## src/rtl/row_max_argmax_stream.sv

```systemverilog
// Streaming row max/argmax reducer: a per-beat comparator tree folded into a running
// accumulator, with a registered, backpressured result stage.
module row_max_argmax_stream #(
  parameter int unsigned  D_W       = 16,
  parameter int unsigned  LANES     = 16,
  parameter int unsigned  MAX_BEATS = 64,
  parameter bit           SIGNED    = 1'b1,
  localparam int unsigned IDX_W     = $clog2(LANES * MAX_BEATS)
) (
  input  logic                      I_CLK,
  input  logic                      I_RST,
  input  logic                      I_VALID,
  output logic                      O_READY,
  input  logic [0:LANES-1][D_W-1:0] I_DATA,
  input  logic                      I_LAST,
  output logic                      O_VALID,
  input  logic                      I_READY,
  output logic [D_W-1:0]            O_MAX,
  output logic [IDX_W-1:0]          O_IDX,
  output logic                      O_OVF
);

  localparam int unsigned LANE_W = $clog2(LANES);
  localparam int unsigned CNT_W  = $clog2(MAX_BEATS + 1);

  typedef enum logic [0:0] {StFirst, StAcc} state_e;

  state_e             state_q, state_d;
  logic [CNT_W-1:0]   beat_cnt_q, beat_cnt_d;
  logic [D_W-1:0]     acc_max_q, acc_max_d;
  logic [IDX_W-1:0]   acc_idx_q, acc_idx_d;
  logic               ovf_q, ovf_d;
  logic               out_valid_q, out_valid_d;
  logic [D_W-1:0]     out_max_q, out_max_d;
  logic [IDX_W-1:0]   out_idx_q, out_idx_d;
  logic               out_ovf_q, out_ovf_d;

  logic [D_W-1:0]     beat_max;
  logic [LANE_W-1:0]  beat_lane;
  logic               accept;
  logic               consume;

  // Strict compare; equality keeps the incumbent so ties go to the lower index.
  function automatic logic beats(input logic [D_W-1:0] a, input logic [D_W-1:0] b);
    if (SIGNED) begin
      return $signed(a) > $signed(b);
    end else begin
      return a > b;
    end
  endfunction

  // Balanced tree reduced in place: node n of each level is built from nodes 2n, 2n+1
  // of the previous level, so the left (lower-lane) operand is always kept on a tie.
  always_comb begin : p_tree
    logic [D_W-1:0]    m [LANES];
    logic [LANE_W-1:0] x [LANES];
    for (int unsigned l = 0; l < LANES; l++) begin
      m[l] = I_DATA[l];
      x[l] = LANE_W'(l);
    end
    for (int unsigned w = LANES / 2; w >= 1; w = w / 2) begin
      for (int unsigned n = 0; n < w; n++) begin
        if (beats(m[2*n+1], m[2*n])) begin
          m[n] = m[2*n+1];
          x[n] = x[2*n+1];
        end else begin
          m[n] = m[2*n];
          x[n] = x[2*n];
        end
      end
    end
    beat_max  = m[0];
    beat_lane = x[0];
  end

  assign O_READY = !out_valid_q || I_READY;
  assign accept  = I_VALID && O_READY;
  assign consume = out_valid_q && I_READY;

  always_comb begin
    state_d     = state_q;
    beat_cnt_d  = beat_cnt_q;
    acc_max_d   = acc_max_q;
    acc_idx_d   = acc_idx_q;
    ovf_d       = ovf_q;
    out_valid_d = out_valid_q;
    out_max_d   = out_max_q;
    out_idx_d   = out_idx_q;
    out_ovf_d   = out_ovf_q;

    if (consume) begin
      out_valid_d = 1'b0;
    end

    if (accept) begin
      case (state_q)
        StFirst: begin
          acc_max_d  = beat_max;
          acc_idx_d  = IDX_W'(beat_lane);
          beat_cnt_d = CNT_W'(1);
          ovf_d      = 1'b0;
        end
        StAcc: begin
          if (beat_cnt_q < CNT_W'(MAX_BEATS)) begin
            if (beats(beat_max, acc_max_q)) begin
              acc_max_d = beat_max;
              // beat_cnt*LANES + lane; the dropped MSB is zero below MAX_BEATS.
              acc_idx_d = IDX_W'({beat_cnt_q, beat_lane});
            end
            beat_cnt_d = beat_cnt_q + 1'b1;
          end else begin
            ovf_d = 1'b1;
          end
        end
        default: begin
          state_d = StFirst;
        end
      endcase

      if (I_LAST) begin
        state_d     = StFirst;
        out_valid_d = 1'b1;
        out_max_d   = acc_max_d;
        out_idx_d   = acc_idx_d;
        out_ovf_d   = ovf_d;
      end else begin
        state_d = StAcc;
      end
    end
  end

  always_ff @(posedge I_CLK) begin
    if (I_RST) begin
      state_q     <= StFirst;
      beat_cnt_q  <= '0;
      acc_max_q   <= '0;
      acc_idx_q   <= '0;
      ovf_q       <= 1'b0;
      out_valid_q <= 1'b0;
      out_max_q   <= '0;
      out_idx_q   <= '0;
      out_ovf_q   <= 1'b0;
    end else begin
      state_q     <= state_d;
      beat_cnt_q  <= beat_cnt_d;
      acc_max_q   <= acc_max_d;
      acc_idx_q   <= acc_idx_d;
      ovf_q       <= ovf_d;
      out_valid_q <= out_valid_d;
      out_max_q   <= out_max_d;
      out_idx_q   <= out_idx_d;
      out_ovf_q   <= out_ovf_d;
    end
  end

  assign O_VALID = out_valid_q;
  assign O_MAX   = out_max_q;
  assign O_IDX   = out_idx_q;
  assign O_OVF   = out_ovf_q;

  a_hold: assert property (@(posedge I_CLK) disable iff (I_RST)
    O_VALID && !I_READY |=> O_VALID && $stable(O_MAX) && $stable(O_IDX) && $stable(O_OVF));

  a_cnt_range: assert property (@(posedge I_CLK) disable iff (I_RST)
    beat_cnt_q <= CNT_W'(MAX_BEATS));

endmodule

```

## config.mk

```make
export PLATFORM = ihp-sg13g2
export DESIGN_NAME = row_max_argmax_stream
export DESIGN_NICKNAME = d
export VERILOG_FILES = /design/src/rtl/row_max_argmax_stream.sv
export SDC_FILE = /design/constraint.sdc
export NUM_CORES = 1
export LEC_CHECK = 0
export BUFFER_PORTS_ARGS = -buffer_cell sg13g2_buf_2
export CELL_PAD_IN_SITES_DETAIL_PLACEMENT = 0
export CELL_PAD_IN_SITES_GLOBAL_PLACEMENT = 2
export CORE_UTILIZATION = 35
export DETAILED_ROUTE_END_ITERATION = 8
export GPL_ROUTABILITY_DRIVEN = 0
export HOLD_SLACK_MARGIN = 0.15
export PLACE_DENSITY_LB_ADDON = 0.1
export SYNTH_ARGS = -nofsm -noshare
export SYNTH_HDL_FRONTEND = slang
export SYNTH_SLANG_ARGS = --single-unit
```

## constraint.sdc

```tcl
create_clock -name I_CLK -period 7.1 [get_ports I_CLK]
set_clock_uncertainty 0.2 [all_clocks]
set_input_delay 0.355 -clock I_CLK [delete_from_list [all_inputs] [get_ports I_CLK]]
set_output_delay 0.355 -clock I_CLK [all_outputs]
set_load 0.01 [all_outputs]
```

=== Word level (Yosys, flattened, before mapping) ===
Cells that the tools add are included.

* Add/subtract/negate cells: 1
* Order comparisons: 17
* Equality and inequality tests: 1
* Muxes and demuxes: 44
* Bitwise operators: 1
* Reduce and logical (&&, ||, !) cells: 6

{| class="wikitable"
|+ Operator list
! operator !! number
|-
| $mux W16 || 17
|-
| $gt A16 B16 Y1 || 16
|-
| $pmux W16 S2 || 1
|-
| $mux W4 || 7
|-
| $mux W10 || 2
|-
| $pmux W10 S2 || 1
|-
| $pmux W7 S2 || 1
|-
| $mux W1 || 13
|-
| $add A7 B1 Y7 const B || 1
|-
| $lt A7 B7 Y1 const B || 1
|-
| $mux W7 || 1
|-
| $reduce_and A2 Y1 || 2
|-
| $logic_and A1 B1 Y1 || 2
|-
| $ne A2 B1 Y1 const B || 1
|-
| $pmux W1 S2 || 1
|-
| $logic_not A1 Y1 || 1
|-
| $logic_or A1 B1 Y1 || 1
|-
| $not A1 Y1 || 1
|}

* Flip-flop bits (word level): 63
* Input bits: 261
* Output and inout port bits: 29
* Word-level logic and storage cells: 79

=== Longest topological paths before layout ===
Gate-level depths: netlist (run 1).

* Depth in word-level cells: 12
* Mapped depth: 49
* Gate-level depth less buffers: 30

=== Worst setup path after synthesis (run 1) ===
No wires, ideal clock.

* Kind: input to register
* From: input I_DATA[30] in the netlist's numbering
* To: register acc_max_q[5]
* Arrival time: 5.466 ns
* Data required time: 6.778 ns
* Path slack: 1.312 ns
* Cell stages on the path: 45
* Buffers on the path: 15
* Cells stage by stage: or2_1 a221oi_1 nand3b_1 a21oi_1 o21ai_1 a221oi_1 buf_4 buf_16 mux2_1 a221oi_1 nand3_1 nor4_1 a22oi_1 buf_4 and2_1 buf_8 buf_16 mux2_1 [... 9 more ...] buf_8 xnor2_1 nand2_1 or4_1 o21ai_1 buf_4 buf_8 nand4_1 nand3b_1 and4_1 buf_1 nand4_1 a221oi_1 buf_2 a21o_2 buf_8 buf_16 mux2_1

* Cells in the longest elaborated chain, start to end: 12

{| class="wikitable"
|+ RTL lines
! item !! line !! RTL
|-
| start: declaration || 14 || <nowiki>input logic [0:LANES-1][D_W-1:0] I_DATA,</nowiki>
|-
| $gt A16 B16 Y1 || 46 || <nowiki>return $signed(a) > $signed(b);</nowiki>
|-
| $mux W16 (*) || 63 || <nowiki>if (beats(m[2*n+1], m[2*n])) begin</nowiki>
|-
| $gt A16 B16 Y1 || 46 ||
|-
| $mux W16 (*) || 63 ||
|-
| $gt A16 B16 Y1 || 46 ||
|-
| $mux W16 (*) || 63 ||
|-
| $gt A16 B16 Y1 || 46 ||
|-
| $mux W16 (*) || 63 ||
|-
| $gt A16 B16 Y1 || 46 ||
|-
| $mux W16 || 105 || <nowiki>if (beats(beat_max, acc_max_q)) begin</nowiki>
|-
| $mux W16 || 104 || <nowiki>if (beat_cnt_q < CNT_W'(MAX_BEATS)) begin</nowiki>
|-
| $pmux W16 S2 (*) || 96 || <nowiki>case (state_q)</nowiki>
|-
| end signal: assignment || 146 || <nowiki>acc_max_q <= acc_max_d;</nowiki>
|-
| end: declaration || 30 || <nowiki>logic [D_W-1:0] acc_max_q, acc_max_d;</nowiki>
|}

Every way passes the cells marked *; elsewhere a longest branch is shown, timed or not.
A chain may end at the register's enable or synchronous reset.

=== Final worst setup path (run 1) ===
* From: input I_DATA[165] in the netlist's numbering
* To: register out_idx_q[3] (netlist: O_IDX[3])

* Cells in the longest elaborated chain, start to end: 12

{| class="wikitable"
|+ RTL lines
! item !! line !! RTL
|-
| $gt A16 B16 Y1 || 46 ||
|-
| $mux W16 (*) || 63 ||
|-
| $gt A16 B16 Y1 || 46 ||
|-
| $mux W16 (*) || 63 ||
|-
| $gt A16 B16 Y1 || 46 ||
|-
| $mux W16 || 63 ||
|-
| $gt A16 B16 Y1 || 46 ||
|-
| $mux W16 || 63 ||
|-
| $gt A16 B16 Y1 || 46 ||
|-
| $mux W10 || 105 ||
|-
| $mux W10 || 104 ||
|-
| $pmux W10 S2 (*) || 96 ||
|-
| end signal: assignment || 151 || <nowiki>out_idx_q <= out_idx_d;</nowiki>
|-
| end: declaration || 35 || <nowiki>logic [IDX_W-1:0] out_idx_q, out_idx_d;</nowiki>
|}

Marks and branches as above.

==> results.json, run 1 <==
{
  "outcome": "finished with violations",
  "violations": "max-fanout violations",
  "drive_gt1_frac": 0.147,
  "cts_root_buf": "buf_16",
  "syn-cell-area_um2": 28500,
  "synth_top_area_share": 0.108,
  "slew_headroom": 0.855,
  "arrival_ns": 6.63,
  "yosysTopAreaCell": "dfrbpq_1",
  "final_max_slew_viol_count": 0,
  "synth_seq_cells": 63,
  "place_hpwl_mm": 74.1,
  "grt_pass1_vias": 18200,
  "fanout_violations": 1,
  "tapCellCount": 0,
  "io_buffers": 289,
  "max_freq_ghz": 0.148,
  "wire_per_inst_um": 31.0,
  "leakagePower_nw": 3210,
  "track_usage": 0.105,
  "hold_class": "reg -> reg",
  "fin_util": 0.381,
  "cts_tree": "done",
  "worst_pin_slew_ns": 0.364,
  "cts.sinks": 63,
  "die_x_um": 320,
  "crit_required_ns": 6.98,
  "crit_family": "simple AND/OR/NAND/NOR gates",
  "worstSetupEndpointType": "flip-flop",
  "pwr-share-clk": 0.123,
  "peakVddDrop_mv": 2.44,
  "rows": 75,
  "ios": 290,
  "clkLatencyLatePin_ns": 0.22,
  "clkTransAtPathRegs_ns": 0.02,
  "cts_buffer_depth": 2,
  "core_um2": 80700,
  "diodes": 0,
  "cap_viol_max_count": 0,
  "antenna_found_initial": 0,
  "worst-path-max-fanout": 8,
  "fin_crit_ns": 6.74,
  "final_nets": 3023,
  "p_int_mw": 2.08,
  "grt_max_degree": 17,
  "switching_share": 0.465,
  "dr.pass1.iters": 5,
  "finalSetupViolations": 0,
  "crit_top_cell": "a221oi_1",
  "worstSetupPathType": "in -> reg",
  "final_hold_viol_count": 0,
  "dr_total_vias": 18300,
  "synth.most_common_cell": "o21ai_1",
  "die_h_um": 320,
  "die-area_um2": 103000,
  "initial_utilization": 0.353,
  "drtAntennaViolNets": 0,
  "synth_area_leaders": "dfrbpq_1 11%, mux2_1 8.1%, a221oi_1 5.9%",
  "power_density_nw_per_um2": 127,
  "drc": 0,
  "cts_made_buffers": 17,
  "vias_per_cell": 6.64,
  "wl_mm": 85.5,
  "grt.overflow.total": 0,
  "finalSetupTns_ns": 0,
  "cp_num_buf_inv": 11,
  "synth_cell_types": 42,
  "ys.flop_type": "dfrbpq_1",
  "cpPeakStageDelay_ns": 0.29,
  "grt_pass1_wl_mm": 127,
  "synthToLayoutAreaGrowth_pct": 8.09,
  "synth_common_cells": "179 x o21ai_1, 168 x inv_1, 156 x nand2_1",
  "synth-seq-area-share": 0.108,
  "avgSynthCellArea_um2": 11.6,
  "fin_crit_sh": 0.950,
  "first_iter_violations": 1192,
  "dp_slack_ns": -0.170,
  "netlist_instances": 2460,
  "pwr-share-seq": 0.163,
  "fin_ws_ns": 0.358,
  "pwr-share-comb": 0.715,
  "cts_max_level": 4,
  "critPathSlowestCell": "nand3_1",
  "switchingPower_mw": 1.81,
  "worstSetupStartpointType": "primary input",
  "ys_warn_count": 1
}
[state kept, by name, indices dropped and copies added, names as in the netlist]
signal and cells:
O_IDX 10, O_MAX 16, O_OVF 1, O_VALID 1, acc_idx_q 10, acc_max_q 16
beat_cnt_q 7, ovf_q 1, state_q 1
[final timing paths]
kind,from,end,slack (ns),cells after the start
max,I_DATA[165],O_IDX[3],0.36,41
min,O_MAX[11],O_MAX[11],0.15,2
max reg2reg,acc_max_q[1],O_IDX[3],4.67,16
min reg2reg,O_MAX[11],O_MAX[11],0.15,2
[stage by stage]
step                      instance area [um2]  instances  power [mW]  hold slack [ns]
after floorplan                         28900       2522        2.89           0.0632
after global placement                  29300       2685        3.36           0.0718
after detailed placement                29300       2685        3.36           0.0728
after CTS                               30400       2724        3.86            0.154
after global routing                    30800       2761        4.20            0.173
final                                   30800       2761        3.90            0.150
[tightest hold or removal path, stage by stage, from the launching register on]
cell and delay [ns]:
dfrbpq_1 0.18, a22oi_1 0.07, nand3_1 0.05
[cell type report]
type                    count  area [um2]
repair buffers            522        4690
clock buffers              17         771
inverters                 169         922
flip-flops and latches     63        3090
multi-input cells        1926       20800
clock inverters             1        5.44
fillers                  5586       49900
tie cells                  63         457
[timing repair]
item                                   CTS  global route
hold buffers                            21             0
setup buffers                            0            37
endpoints found under the hold margin   18             0
resized for setup                        0            17
setup endpoints to repair                0            50
[power groups by stage]
| stage | registers (mW) | clock network, mW | logic [mW] |
|---|---|---|---|
| 2_1_floorplan | 0.613 | 0 | 2.28 |
| 3_3_place_gp | 0.641 | 0 | 2.72 |
| 3_5_place_dp | 0.640 | 0 | 2.72 |
| 4_1_cts | 0.636 | 0.484 | 2.74 |
| 5_1_grt | 0.643 | 0.503 | 3.05 |
| 6_report | 0.634 | 0.477 | 2.78 |
[cells in the final DEF (no fill, tap or decap), drive strengths merged, types with 79 or more instances in the layout]
master | Yosys | layout
nor2b | 79 | 79
and2 | 83 | 83
nand2b | 130 | 130
nand2 | 162 | 162
o21ai | 179 | 179
a22oi | 79 | 79
nor3 | 79 | 79
a21o | 87 | 87
mux2 | 131 | 131
a221oi | 116 | 116
buf | 298 | 518
a21oi | 149 | 149
nor2 | 129 | 129
inv | 169 | 170
nand3 | 142 | 142
[kinds of logic (layout without fill, tap and decap cells)]
kind of cell / Yosys count / after routing / synth area share
AO/OA/AOI/OAI: 610 / 610 / 0.235
XOR/XNOR: 99 / 99 / 0.0505
buffers and inverters: 470 / 709 / 0.162
flip-flops: 63 / 63 / 0.108
multiplexers: 131 / 131 / 0.0838
other: 1 / 63 / 0.000255
AND/OR/NAND/NOR: 1086 / 1086 / 0.360
[layer usage]
layer,vias up,global-route usage,share of wire,wire (um)
Metal1,9197,-,-,-
Metal2,8661,0.254,0.51,43700
Metal3,473,0.172,0.45,38700
Metal4,8,0.00171,0.035,3010
Metal5,-,0,0.00071,61
Note: power is estimated with default switching activity, not from simulation.
==> run 2: changes to the inputs <==
--- a/config.mk
+++ b/config.mk
@@ -5,10 +5,11 @@
 export SDC_FILE = /design/constraint.sdc
 export NUM_CORES = 1
 export LEC_CHECK = 0
+export ABC_AREA = 1
 export BUFFER_PORTS_ARGS = -buffer_cell sg13g2_buf_2
 export CELL_PAD_IN_SITES_DETAIL_PLACEMENT = 0
 export CELL_PAD_IN_SITES_GLOBAL_PLACEMENT = 2
-export CORE_UTILIZATION = 35
+export CORE_UTILIZATION = 33
 export DETAILED_ROUTE_END_ITERATION = 8
 export GPL_ROUTABILITY_DRIVEN = 0
 export HOLD_SLACK_MARGIN = 0.15
==> results.json, run 2 <==
{
  "cts_buffer_depth": 2,
  "synth_common_cells": "482 x nand2_1, 319 x inv_1, 260 x o21ai_1",
  "hold_class": "reg -> reg",
  "cts_max_level": 4,
  "synth-seq-area-share": 0.130,
  "clkLatencyLatePin_ns": 0.30,
  "dp_slack_ns": 0.160,
  "dr.pass1.iters": 5,
  "die-area_um2": 91800,
  "peakVddDrop_mv": 23.0,
  "arrival_ns": 6.38,
  "max_freq_ghz": 0.156,
  "fin_crit_sh": 0.904,
  "drtAntennaViolNets": 0,
  "power_density_nw_per_um2": 124,
  "synth_area_leaders": "nand2_1 15%, dfrbpq_1 13%, o21ai_1 10%",
  "wl_metal2_mm": 34.7,
  "routed-wl-metal3_mm": 27.7,
  "syn-cell-area_um2": 23700,
  "cts_root_buf": "buf_8",
  "finalSetupTns_ns": 0,
  "finalSetupViolations": 0,
  "netlist_instances": 2312,
  "yosysTopAreaCell": "nand2_1",
  "fin_crit_ns": 6.42,
  "p_total_mw": 3.31,
  "synthToLayoutAreaGrowth_pct": 12.9,
  "clkTransAtPathRegs_ns": 0.03,
  "synth_top_area_share": 0.148,
  "die_h_um": 303,
  "grt_max_degree": 17,
  "cap_viol_max_count": 0,
  "initial_utilization": 0.335,
  "io_buffers": 289,
  "most-common-layout-cells": "482 x nand2_1, 320 x inv_1, 309 x buf_2",
  "final_nets": 3010,
  "final_hold_viol_count": 0,
  "rows": 70,
  "crit_required_ns": 7.07,
  "ys_warn_count": 1,
  "wire_per_inst_um": 23.2,
  "die_x_um": 303,
  "drive_gt1_frac": 0.237,
  "fin_ws_ns": 0.684,
  "drc": 0,
  "antenna_found_initial": 0,
  "multi_input_area_um2": 16100,
  "vias_per_cell": 5.53,
  "cts.sinks": 63,
  "track_usage": 0.0884,
  "cts_made_buffers": 17,
  "dr_wl_metal4_mm": 1.42,
  "nFillCells": 5049,
  "cts_tree": "done",
  "fanout_violations": 1,
  "diodes": 0,
  "grt_pass1_wl_mm": 97.5,
  "critPathSlowestCell": "nor4_2",
  "violations": "max-fanout violations",
  "place_hpwl_mm": 56.6,
  "crit_top_cell": "nand2_2",
  "grt_pass1_vias": 15200,
  "worstSetupPathType": "in -> reg",
  "first_iter_violations": 760,
  "ios": 290,
  "final_max_slew_viol_count": 0,
  "slew_headroom": 0.869,
  "outcome": "finished with violations",
  "worstSetupEndpointType": "flip-flop",
  "tapCellCount": 0,
  "dr_total_vias": 15200,
  "ys.flop_type": "dfrbpq_1",
  "leakagePower_nw": 2810,
  "worst_pin_slew_ns": 0.329,
  "wl_mm": 63.8,
  "regArea_um2": 3090,
  "r2r_setup_slack_ns": 5.15,
  "grt.overflow.total": 0,
  "synth_cell_types": 45,
  "avgSynthCellArea_um2": 10.2,
  "worstSetupStartpointType": "primary input",
  "core_um2": 70700,
  "final_common_cell": "nand2_1",
  "worst-path-max-fanout": 8,
  "cpPeakStageDelay_ns": 0.16,
  "synth_seq_cells": 63,
  "synth.most_common_cell": "nand2_1"
}
## run 2: worst paths after layout
check | startpoint | endpoint | cells after the start
max | I_DATA[206] | acc_idx_q[9] | 74
min | acc_idx_q[6] | acc_idx_q[6] | 2
max reg2reg | acc_max_q[2] | acc_idx_q[9] | 20
min reg2reg | acc_idx_q[6] | acc_idx_q[6] | 2
## run 2: kinds of logic after synthesis
logic type / after synthesis / share of synthesized area
mux: 1 / 0.000766
xor+xnor: 15 / 0.00919
flops: 63 / 0.130
other cells: 1 / 0.000306
simple gates: 1259 / 0.458
buf+inv: 473 / 0.189
compound gates: 500 / 0.212
## run 2: metrics by stage
step | cell area (um2) | utilization | hold WS (ns) | std cells
floorplan | 24100 | - | 0.0684 | 2374
global placement | 25400 | 0.358 | 0.0867 | 2681
detailed placement | 25400 | 0.358 | 0.0849 | 2681
CTS | 26500 | 0.375 | 0.151 | 2724
global route | 26800 | 0.378 | 0.165 | 2748
finish | 26800 | 0.378 | 0.150 | 2748
## run 2: layout make-up
type                       count  share of cell area
multi-input combinational   1775               0.603
timing repair buffer         451               0.153
sequential                    63               0.115
inverter                     378              0.0830
clock buffer                  17              0.0280
tie                           63              0.0171
clock inverter                 1            0.000203
## run 2: critical path: cells and delay by family
| kind | cells | cell delay, ns |
|---|---|---|
| AND/OR/NAND/NOR | 57 | 4.08 |
| buffers and inverters | 12 | 1.33 |
| AO/OA/AOI/OAI | 5 | 0.58 |
## run 2: routing by layer
metal   vias up  GRT usage  part of all wire
Metal2     6689      0.218              0.54
Metal3      243      0.142              0.43
Metal1     8258          -                 -
Metal4        0   0.000693             0.022
Metal5        -          0                 0
## run 2: timing repair
item | 4_1_cts | 5_1_grt
endpoints found under the setup margin | 0 | 50
resized for setup | 0 | 8
hold buffers | 25 | 0
setup buffers | 0 | 24
hold endpoints to repair | 24 | 0
## run 2: report_power, final
group	total [mW]	internal [mW]	switching, mW
logic	2.22	0.788	1.43
registers	0.613	0.580	0.0332
clock network	0.471	0.337	0.131
total	3.31	1.70	1.60
==> run 3: changes to the inputs <==
--- a/config.mk
+++ b/config.mk
@@ -13,7 +13,7 @@
 export DETAILED_ROUTE_END_ITERATION = 8
 export GPL_ROUTABILITY_DRIVEN = 0
 export HOLD_SLACK_MARGIN = 0.15
-export PLACE_DENSITY_LB_ADDON = 0.1
+export PLACE_DENSITY = 0.81
 export SYNTH_ARGS = -nofsm -noshare
 export SYNTH_HDL_FRONTEND = slang
 export SYNTH_SLANG_ARGS = --single-unit
==> results.json, run 3 (synthesis results as in run 2) <==
{
  "outcome": "finished with violations",
  "violations": "max-fanout violations",
  "fanout_violations": 1,
  "final_max_slew_viol_count": 0,
  "critPathSlowestCell": "a21oi_1",
  "synthToLayoutAreaGrowth_pct": 12.5,
  "ios": 290,
  "cts_tree": "done",
  "grt.overflow.total": 0,
  "cts_buffer_depth": 2,
  "die_x_um": 303,
  "wl_mm": 62.5,
  "peakVddDrop_mv": 10.7,
  "max_freq_ghz": 0.156,
  "wl_metal2_mm": 33.5,
  "slew_headroom": 0.839,
  "drtAntennaViolNets": 0,
  "worst_pin_slew_ns": 0.404,
  "fin_ws_ns": 0.680,
  "most-common-layout-cells": "482 x nand2_1, 320 x inv_1, 307 x buf_2",
  "cts.sinks": 63,
  "top_layer": "Metal5",
  "cap_viol_max_count": 0,
  "cts_made_buffers": 17,
  "track_usage": 0.0864,
  "first_iter_violations": 793,
  "io_buffers": 289,
  "finalSetupTns_ns": 0,
  "final_common_cell": "nand2_1",
  "worstSetupStartpointType": "primary input",
  "routed-wl-metal3_mm": 27.3,
  "fin_area_um2": 26600,
  "timing.hold.ws_ns": 0.149,
  "dpl_cell_area_um2": 25400,
  "leakagePower_nw": 2830,
  "crit_required_ns": 7.07,
  "nFillCells": 4997,
  "dr_total_vias": 15300,
  "drive_gt1_frac": 0.237,
  "tapCellCount": 0,
  "fin_crit_ns": 6.42,
  "hold_class": "reg -> reg",
  "grt_pass1_vias": 15200,
  "vias_per_cell": 5.59,
  "cpPeakStageDelay_ns": 0.20,
  "antenna_found_initial": 0,
  "final_nets": 2999,
  "crit_top_cell": "nand2_1",
  "multi_input_area_um2": 16100,
  "final_hold_viol_count": 0,
  "worst-path-max-fanout": 8,
  "fin_crit_sh": 0.904,
  "arrival_ns": 6.39,
  "cts_max_level": 4,
  "rows": 70,
  "cts_root_buf": "buf_8",
  "dp_slack_ns": 0.326,
  "drc": 0,
  "dr.pass1.iters": 5,
  "clkLatencyLatePin_ns": 0.30,
  "grt_max_degree": 17,
  "initial_utilization": 0.335,
  "place_hpwl_mm": 55.6,
  "wire_per_inst_um": 22.8,
  "die_h_um": 303,
  "regArea_um2": 3090,
  "finalSetupViolations": 0,
  "dr_wl_metal4_mm": 1.67,
  "grt_pass1_wl_mm": 96.3,
  "clkTransAtPathRegs_ns": 0.03,
  "power_density_nw_per_um2": 125,
  "worstSetupEndpointType": "flip-flop",
  "core_um2": 70700,
  "worstSetupPathType": "in -> reg",
  "diodes": 0,
  "die-area_um2": 91800
}
==> run 3: layout make-up <==
| class | instances | area share |
|---|---|---|
| sequential | 63 | 0.116 |
| tie | 63 | 0.0172 |
| multi-input combinational | 1775 | 0.605 |
| clock buffer | 17 | 0.0281 |
| inverter | 378 | 0.0833 |
| timing repair buffer | 440 | 0.150 |
| clock inverter | 1 | 0.000204 |
==> run 3: what timing repair did <==
item,CTS,global route
setup buffers,0,7
resized for setup,0,5
setup endpoints to repair,0,46
hold endpoints to repair,22,0
hold buffers,24,0
==> run 3: path summary, 6_finish.rpt <==
path                   to  slack (ns)          from  depth (start not counted)
max          acc_idx_q[5]        0.68    I_DATA[51]                         64
min          acc_idx_q[2]        0.15  acc_idx_q[2]                          2
max reg2reg      O_MAX[8]        5.05       O_VALID                         11
min reg2reg  acc_idx_q[2]        0.15  acc_idx_q[2]                          2
==> run 3: per-stage QoR <==
stage / total power, mW / util / std cells
floorplan: 2.57 / - / 2374
global placement: 2.82 / 0.360 / 2688
detailed placement: 2.83 / 0.360 / 2688
CTS: 3.32 / 0.376 / 2730
global route: 3.62 / 0.377 / 2737
finish: 3.32 / 0.377 / 2737
==> run 3: routing by layer <==
metal / vias to the layer above / global-route usage
Metal5: - / 0
Metal4: 5 / 0.000646
Metal3: 269 / 0.140
Metal2: 6785 / 0.212
Metal1: 8249 / -
==> run 3: critical path, delay by kind of cell <==
| family | cells | cell delay [ns] |
|---|---|---|
| AND/OR/NAND/NOR | 36 | 2.76 |
| buffers and inverters | 14 | 1.71 |
| AO/OA/AOI/OAI | 14 | 1.55 |
==> run 3: power breakdown <==
part	total, mW	switching [mW]	internal, mW
registers	0.613	0.0335	0.580
clock network	0.467	0.128	0.337
logic	2.24	1.44	0.798
